## config.mk

```make
export PLATFORM = asap7
export DESIGN_NAME = shifter
export DESIGN_NICKNAME = d
export VERILOG_FILES = /design/src/rtl/shifter_pkg.sv /design/src/rtl/shift_core.sv /design/src/rtl/shifter.sv
export SDC_FILE = /design/constraint.sdc
export NUM_CORES = 1
export LEC_CHECK = 0
export ABC_AREA = 1
export BUFFER_PORTS_ARGS = -buffer_cell BUFx2_ASAP7_75t_R
export CAP_MARGIN = 15
export CORE_UTILIZATION = 50
export CORNER = BC
export CTS_BUF_LIST = BUFx4_ASAP7_75t_R BUFx8_ASAP7_75t_R
export DETAILED_ROUTE_END_ITERATION = 10
export MAX_ROUTING_LAYER = M5
export PLACE_DENSITY = 0.72
export SLEW_MARGIN = 20
export SYNTH_ARGS = -nofsm -noshare
export SYNTH_HDL_FRONTEND = slang
export SYNTH_SLANG_ARGS = --single-unit
```

## constraint.sdc

```tcl
# times in ps, capacitances in fF
create_clock -name clk -period 520 [get_ports clk]
set_input_delay 78 -clock clk [delete_from_list [all_inputs] [get_ports clk]]
set_output_delay 78 -clock clk [all_outputs]
set_load 2 [all_outputs]
```

## src/rtl/shifter_pkg.sv

```systemverilog
// Shared types and constants for the registered 32-bit shifter.
// Optional rotate-right support is enabled with SHIFTER_ROR_EN.
package shifter_pkg;

    localparam int SH_WIDTH = 32;
    localparam int SH_AMT_W = 5;

    typedef enum logic [1:0] {
        SH_SLL = 2'b00,
        SH_ROR = 2'b01,
        SH_SRL = 2'b10,
        SH_SRA = 2'b11
    } shift_funct_t;

    function automatic logic [SH_WIDTH-1:0] bit_rev(
        input logic [SH_WIDTH-1:0] v
    );
        logic [SH_WIDTH-1:0] r;
        for (int i = 0; i < SH_WIDTH; i++) begin
            r[i] = v[SH_WIDTH-1-i];
        end
        return r;
    endfunction

endpackage

```

## src/rtl/shift_core.sv

```systemverilog
// Combinational log barrel shifter: right-shift core with bit reversal for SLL.
// With SHIFTER_ROR_EN, funct 01 rotates right; otherwise it passes a through.
module shift_core
    import shifter_pkg::*;
(
    input  shift_funct_t        funct,
    input  logic [SH_WIDTH-1:0] a,
    input  logic [SH_AMT_W-1:0] N,
    output logic [SH_WIDTH-1:0] y
);

    logic                           left;
    logic                           fill;
    logic [SH_AMT_W:0][SH_WIDTH-1:0] st;

    assign left  = (funct == SH_SLL);
    assign fill  = (funct == SH_SRA) & a[SH_WIDTH-1];
    assign st[0] = left ? bit_rev(a) : a;

    for (genvar i = 0; i < SH_AMT_W; i++) begin : g_stage
        localparam int S = 1 << i;
        logic [S-1:0] fill_bits;
`ifdef SHIFTER_ROR_EN
        // Rotation recirculates the bits that fall off the bottom
        assign fill_bits = (funct == SH_ROR) ? st[i][S-1:0] : {S{fill}};
`else
        assign fill_bits = {S{fill}};
`endif
        assign st[i+1] = N[i] ? {fill_bits, st[i][SH_WIDTH-1:S]} : st[i];
    end

    always_comb begin
        y = st[SH_AMT_W];
        if (left) begin
            y = bit_rev(st[SH_AMT_W]);
        end
`ifndef SHIFTER_ROR_EN
        else if (funct == SH_ROR) begin
            y = a;
        end
`endif
    end

endmodule

```

## src/rtl/shifter.sv

```systemverilog
// Registered 32-bit shifter (SLL/SRL/SRA, funct 01 set by SHIFTER_ROR_EN).
// One-cycle latency, asynchronous active-high reset clears R.
module shifter
    import shifter_pkg::*;
(
    input  logic                clk,
    input  logic                rst,
    input  logic [1:0]          funct,
    input  logic [SH_WIDTH-1:0] a,
    input  logic [SH_AMT_W-1:0] N,
    output logic [SH_WIDTH-1:0] R
);

    logic [SH_WIDTH-1:0] y;

    shift_core u_core (
        .funct (shift_funct_t'(funct)),
        .a     (a),
        .N     (N),
        .y     (y)
    );

    always_ff @(posedge clk or posedge rst) begin
        if (rst) begin
            R <= '0;
        end else begin
            R <= y;
        end
    end

endmodule

```

Yosys cells after proc, flatten, opt, wreduce, memory -nomap -nowiden
Index checks and enable logic that the tools add are counted.

operators by class
  equality and inequality tests = 2
  reductions and logical operators = 1
  muxes and demuxes = 8
  bitwise gates (word level) = 1

operator list
  operator            count
  $mux 32             8
  $eq 2x1->1 const B  1
  $eq 2x2->1 const B  1
  $logic_not 2->1     1
  $and 1x1->1         1

word-level totals
  word-level logic and storage cells = 13
  register bits = 32
  output and inout port bits = 32

Longest topological paths before layout
Gate-level depths: netlist of run 1.

  depth after elaboration = 9
  gate-level depth with buffers = 13

Modules after synthesis
From an unflattened synthesis of run 1, not the netlist that was laid out.

second synthesis, totals
  cell total of the unflattened synthesis = 645
  area, all modules = 78.849 um2

by module, submodules not included
  module      seq. area each (um2)  cells an instance  instances  area each (um2)
  shift_core  0.000                 579                1          64.269
  shifter     12.131                66                 1          14.580

Worst setup path after synthesis of run 1
No wires, ideal clock.

  kind = in2reg
  from = in N[1]
  to = reg R[23]
  library setup time = 15.4 ps
  data required time = 504.6 ps
  stages = 9
  arrival = 225.5 ps
  path slack = 279.1 ps
  path buffers = 2
  cell sequence = BUFx2 > INVx1 > BUFx3 > OAI21x1 > AOI21x1 > OAI21x1 > AOI21x1 > OAI21x1 > NAND3x1

between the ends
  longest elaborated chain between the ends = 6

RTL lines
  what                     RTL line          RTL
  start, declared          shifter.sv:10     input logic [SH_AMT_W-1:0] N,
  $mux 32 * (4 in series)  shift_core.sv:29  assign st[i+1] = N[i] ? {fill_bits, st[i][SH_WIDTH-1:S]} : st[i];
  $mux 32                  shift_core.sv:38  else if (funct == SH_ROR) begin
  $mux 32 *                shift_core.sv:34  if (left) begin
  via u_core.y[23]         shift_core.sv:9   output logic [SH_WIDTH-1:0] y
  end signal, assigned     shifter.sv:27     R <= y;
  end, declared            shifter.sv:11     output logic [SH_WIDTH-1:0] R

Mark *: on every way through the listed nets, which the timed path passes. The rest lies on a longest branch.

Final worst setup path of run 1
  from = in funct[1]
  to = reg R[5]

between the ends
  longest elaborated chain between the ends = 9
  elaborated cells on any way between the ends = 12
  classes of those cells = 2 x eq/ne; 8 x mux; 1 x bitwise; 1 x reduce/logical

RTL lines
  what                                                  RTL line                            RTL
  start, declared                                       shifter.sv:8                        input logic [1:0] funct,
  $eq 2x2->1 / $logic_not 2->1 (equally long branches)  shift_core.sv:17, shift_core.sv:16
  $and 1x1->1 / $mux 32 (equally long branches)         shift_core.sv:17, shift_core.sv:18
  $mux 32 (5 in series)                                 shift_core.sv:29
  $mux 32                                               shift_core.sv:38
  $mux 32 *                                             shift_core.sv:34
  via u_core.y[5]                                       shift_core.sv:9

Marked as above.

==> flow_summary.toml, run 1 <==
[sta]
slew_violations = 0
setup_viol = 0
rsz0062_at_grt = "false"
min_period_ps = 323
worst_pin_slew_ps = 247
tns_ps = 0
maxSlewHeadroom_pct = 22.9
max_freq_mhz = 3100
min_period_over_period_pct = 62.1
final_hold_viol_count = 0
worst_slack_ps = 197

[clock_tree]
cts_tree = "built"
cts-resized-gates = 0
hold_buffers = 0
cts_buffers = 5
clk_pin_slew_ps = 15
h-tree-depth = 2
numClockSinks = 32
cts_max_path_buffers = 2
clockRootBuffer = "BUFx4"
cts_setup_buffers = 0

[global_routing]
grt.total_usage_pct = 13.6
grt-ovfl-total = 0
grt_pass1_wl_um = 2860
grt_pass1_vias = 5643
grt_max_degree = 70

[hold_path]
worstHoldPathType = "primary input to flop"

[logic_synthesis]
ys_ff_latch = 32
synth_seq_area_share_pct = 15.5
synth.area.top_cells = "OAI21x1, AOI21x1, DFFASRHQNx1"
yosysTopAreaCellShare_pct = 32.3
synth_cell_types = 21
synth_area_um2 = 78.1
yosys.area.top_type = "OAI21x1"
yosysWarnings = 1
netlist_instances = 639
syn_avg_cell_area_um2 = 0.122

[cells_and_area]
drive_gt1_share_pct = 14.7
diodes = 0
fill_cells = 841
largest_register_ffs = 32
area_growth_pct = 6.57
finish.utilization_pct = 55.2
top_regs = "R (32)"
top_register = "R"
stdcell_count = 791
layout.nets = 742

[setup_path]
crit_type = "primary input to flop"
arrival_ps = 357
crit_path_start_kind = "primary input"
required_ps = 554
critical_path.max_stage_delay_ps = 40
slowest_stage = "OAI21x1"
cp_common_cell = "OAI21x1"
cp_cell_sequence = "BUFx2 > BUFx6f > OAI21x1 > AOI21x1 > OAI21x1 > AOI21x1 > OAI21x1 > AOI21x1 > OAI21x1 > NAND3x1"
crit_family = "compound AO/OA/AOI/OAI gates"
crit_buf_inv = 2
path_max_fanout = 69
worstSetupEndpointType = "flop"

[route]
routed_wl_um = 1760
route.layer.m2.wl_um = 595
route.vias.total = 6135
drc = 0
dr_wl_m3_um = 908
wl_per_cell_um = 2.22
route.m4.wl_um = 203
vias_per_cell = 7.76
drtAntennaViolNets = 0
drtIter0Drc = 113
dr.pass1.iters = 4

[placement]
place_ws_ps = 184
place.gp.congestion = 0.692
dpl.cell_count = 784
port_buffers = 72
dp_hpwl_um = 1460

[pwr]
max-vdd-ir-drop_mv = 1.24
power.density_nw_per_um2 = 4260
power_mw = 0.355
p_leak_nw = 41.4

[die]
io_pins = 73
initial_utilization_pct = 51.8
dieWidth_um = 14.5
fp.dieArea_um2 = 210
fp.coreArea_um2 = 151
die_y_um = 14.5
row_count = 45

[run]
drv_cap = 0

[outcome]
status = "completed"
[synth_stat cells]
cell type	n
BUFx4	16
BUFx6f	3
BUFx3	16
BUFx2	17
NAND2x2	5
NAND3x1	30
TIEHIx1	1
BUFx4f	2
BUFx5	2
OAI21x1	216
AND4x1	1
INVx2	1
NOR2x2	1
AND3x1	3
AND2x2	5
AOI21x1	176
DFFASRHQNx1	32
BUFx12f	4
NOR2x1	1
INVx1	46
NAND2x1	61
[final timing paths]
path	depth (start not counted)	slack [ps]	from	to
max in group asynchronous	2	402	rst	R[2]
worst max-delay path	10	197	funct[1]	R[5]
worst min-delay path	3	57	a[17]	R[17]
min in group asynchronous	2	83	rst	R[12]
[per-layer routing]
| metal | share of wire, % | GRT usage (%) |
|---|---|---|
| M6 | 0 | - |
| M2 | 34 | 23.8 |
| M7 | 0 | - |
| M4 | 12 | 2.40 |
| M5 | 2.8 | 2.38 |
| M3 | 52 | 21.9 |
[placed cells by master, fill, tap and decap left out]
| master | count |
|---|---|
| BUFx6f | 5 |
| AND4x1 | 1 |
| AOI21x1 | 176 |
| NAND2x1 | 61 |
| BUFx2 | 72 |
| NAND2x2 | 5 |
| NAND3x1 | 30 |
| AND2x2 | 5 |
| BUFx3 | 6 |
| NOR2x2 | 1 |
| BUFx10 | 1 |
| BUFx4 | 6 |
| INVx1 | 46 |
| DFFASRHQNx1 | 32 |
| NOR2x1 | 1 |
| AND3x1 | 3 |
| TIEHIx1 | 32 |
| OAI21x1 | 216 |
| INVx2 | 2 |
[per-stage QoR]
stage / instance area (um2) / hold WS, ps
2_1_floorplan: 79.5 / 83.1
3_3_place_gp: 82.2 / 101
3_5_place_dp: 82.6 / 101
4_1_cts: 83.2 / 56.4
5_1_grt: 83.2 / 55.5
6_report: 83.2 / 57.0
[final cells by class]
type	instances	area [um2]	area share, %
Clock buffer	6	0.612	0.736
Clock inverter	1	0.0583	0.0701
Timing Repair Buffer	84	6.71	8.06
Multi-Input combinational cell	499	57.6	69.2
Sequential cell	32	12.1	14.6
Tap cell	90	2.62	3.15
Inverter	47	2.07	2.49
Tie cell	32	1.40	1.68
[where the power goes]
| group | internal [mW] | switching [mW] | total (mW) | leakage (nW) |
|---|---|---|---|---|
| sequential | 0.0817 | 0.00304 | 0.0847 | 3.54 |
| clock | 0.0281 | 0.0291 | 0.0572 | 0.489 |
| combinational | 0.0694 | 0.144 | 0.213 | 37.4 |
[cells by family (layout without fill, tap and decap cells)]
group           after synthesis  count (layout)  share of synthesized area, %
compound gates              392             392                          58.5
simple gates                107             107                          15.3
buf+inv                     107             138                          10.6
flops                        32              32                          15.5
other cells                   1              32                        0.0560
No activity file was read; power rests on OpenSTA's default activity.
==> inputs of run 2 (changes only) <==
--- a/config.mk
+++ b/config.mk
@@ -5,7 +5,7 @@
 export SDC_FILE = /design/constraint.sdc
 export NUM_CORES = 1
 export LEC_CHECK = 0
-export ABC_AREA = 1
+export ABC_AREA = 0
 export BUFFER_PORTS_ARGS = -buffer_cell BUFx2_ASAP7_75t_R
 export CAP_MARGIN = 15
 export CORE_UTILIZATION = 50
@@ -13,7 +13,7 @@
 export CTS_BUF_LIST = BUFx4_ASAP7_75t_R BUFx8_ASAP7_75t_R
 export DETAILED_ROUTE_END_ITERATION = 10
 export MAX_ROUTING_LAYER = M5
-export PLACE_DENSITY = 0.72
+export PLACE_DENSITY = 0.75
 export SLEW_MARGIN = 20
 export SYNTH_ARGS = -nofsm -noshare
 export SYNTH_HDL_FRONTEND = slang
==> constraint.sdc (replaced) <==
# times in ps, capacitances in fF
create_clock -name clk -period 261 [get_ports clk]
set_input_delay 39.15 -clock clk [delete_from_list [all_inputs] [get_ports clk]]
set_output_delay 39.15 -clock clk [all_outputs]
set_load 2 [all_outputs]
==> flow_summary.toml, run 2 <==
[outcome]
status = "completed"

[sta]
maxSlewHeadroom_pct = 40.6
max_freq_mhz = 4300
min_period_ps = 233
final_hold_viol_count = 0
worst_slack_ps = 28.3
setup_viol = 0
min_period_over_period_pct = 89.2
rsz0062_at_grt = "false"
worst_pin_slew_ps = 190
slew_violations = 0

[logic_synthesis]
synthTopCellsByCount = "INVx1, OA21x2, OA211x2"
synth_cell_types = 39
synth_seq_area_share_pct = 17.6
synth_xor_area_share_pct = 0
synth.area.top_cells = "DFFASRHQNx1, OA211x2, OA21x2"
synthAdderAreaFrac_pct = 0.190
syn_avg_cell_area_um2 = 0.116
yosysWarnings = 1
synth_ff_type = "DFFASRHQNx1"
yosys.area.top_type = "DFFASRHQNx1"
synth_compound_area_share_pct = 54.9
synth_area_um2 = 69.0
synth_most_common_cell = "INVx1"
synth-simple-area-share_pct = 16.8
synthArstFlopShare_pct = 100
yosysTopAreaCellShare_pct = 17.6
synth_comb_area_leader = "compound AO/OA/AOI/OAI gates"
netlist_instances = 593
ys_ff_latch = 32

[global_routing]
grt_max_degree = 37
grt_pass1_wl_um = 2990
grt.total_usage_pct = 15.9
grt_pass1_vias = 5751
grt-ovfl-total = 0

[setup_path]
crit_path_start_kind = "primary input"
crit_type = "primary input to flop"
worstSetupEndpointType = "flop"
arrival_ps = 258
path_max_fanout = 34
required_ps = 287

[hold_path]
min_path_cells = 2
worstHoldPathType = "primary input to flop"
hold_path.startpoint = "a[29]"
whs_endpoint = "R[29]"

[clock_tree]
clockRootBuffer = "BUFx4"
cts_buffers = 5
hold_buffers = 0
cts_setup_buffers = 0
cts-resized-gates = 0
clk_pin_slew_ps = 15
cts_tree = "built"
cts_max_path_buffers = 2
h-tree-depth = 2
numClockSinks = 32

[placement]
port_buffers = 72
place.gp.congestion = 0.878
place_ws_ps = -4.06
dp_hpwl_um = 1610

[die]
die_y_um = 13.7
fp.coreArea_um2 = 136
fp.dieArea_um2 = 189
row_count = 43
dieWidth_um = 13.7
io_pins = 73
initial_utilization_pct = 50.7

[route]
drtAntennaViolNets = 0
route.vias.total = 6768
drc = 0
drtIter0Drc = 310
dr.pass1.iters = 4
routed_wl_um = 1960
wl_per_cell_um = 2.41
vias_per_cell = 8.35

[cells_and_area]
mostFrequentLayoutCell = "BUFx2"
drive_gt1_share_pct = 46.6
diodes = 0
area_growth_pct = 18.9
finish.utilization_pct = 60.3
fill_cells = 752
largest_register_ffs = 32
top_register = "R"
top_regs = "R (32)"
final_cell_mix = "BUFx2, INVx1, BUFx3, OA21x2, OA211x2"
layout.nets = 765

[pwr]
power.density_nw_per_um2 = 9470
power_mw = 0.777
p_leak_nw = 44.2
max-vdd-ir-drop_mv = 3.29

[run]
drv_cap = 0
[run 2: changes by cell type in the layout (fill, tap and decap cells not counted), moves of 50 or more]
cell     change
BUFx3       +55
AOI21x1    -155
OA21x2      +52
OAI21x1    -181
AO21x1      +50
OA211x2     +51
[run 2: worst max-delay path: stages]
cell and delay, ps:
BUFx2 18, BUFx6f 22, OA21x2 30, AOI211x1 17, OR3x1 26, AO32x1 34, AO22x1 24, AO21x1 20
OAI21x1 10
[run 2: how the worst max path moves through the flow]
stage                        start  endpoint  cells past startpoint
after floorplan           funct[0]     R[30]                      9
after global placement    funct[1]     R[19]                      9
after detailed placement  funct[1]     R[20]                      9
after CTS                 funct[1]     R[20]                      9
after global routing      funct[1]     R[20]                      9
final                     funct[1]     R[20]                      9
[run 2: routing by layer]
metal / vias up / global-route usage, % / wire length [um]
M7: - / - / 0
M6: 0 / - / 0
M5: 0 / 3.54 / 80
M4: 88 / 2.71 / 330
M3: 711 / 24.1 / 939
M2: 3492 / 29.0 / 606
M1: 2477 / - / -
[run 2: logic make-up (layout without fill, tap and decap cells)]
family | after synthesis | after routing
and+or+nand+nor | 130 | 130
adders and majority gates | 1 | 1
buffers and inverters | 119 | 220
other | 1 | 32
AOI/OAI and AO/OA | 310 | 310
DFF | 32 | 32
[run 2: per-stage QoR]
stage / TNS, ps / hold slack [ps] / instance area, um2 / std cells
2_1_floorplan: 0 / 39.8 / 70.4 / 624
3_3_place_gp: 0 / 59.3 / 81.3 / 803
3_5_place_dp: -14.0 / 60.2 / 81.3 / 803
4_1_cts: 0 / 16.0 / 82.1 / 811
5_1_grt: 0 / 17.0 / 82.1 / 811
6_report: 0 / 17.6 / 82.1 / 811
[run 2: cell type report]
type	count	area (um2)	area share [%]
Clock buffer	6	0.685	0.835
Inverter	64	2.80	3.41
Multi-Input combinational cell	441	49.6	60.5
Timing Repair Buffer	148	12.8	15.6
Tap cell	86	2.51	3.06
Sequential cell	32	12.1	14.8
Tie cell	32	1.40	1.71
Clock inverter	2	0.117	0.142
[run 2: report_power, final]
| part | switching (mW) | internal (mW) |
|---|---|---|
| clock network | 0.0597 | 0.0652 |
| registers | 0.00654 | 0.176 |
| logic | 0.248 | 0.221 |
| total | 0.315 | 0.462 |
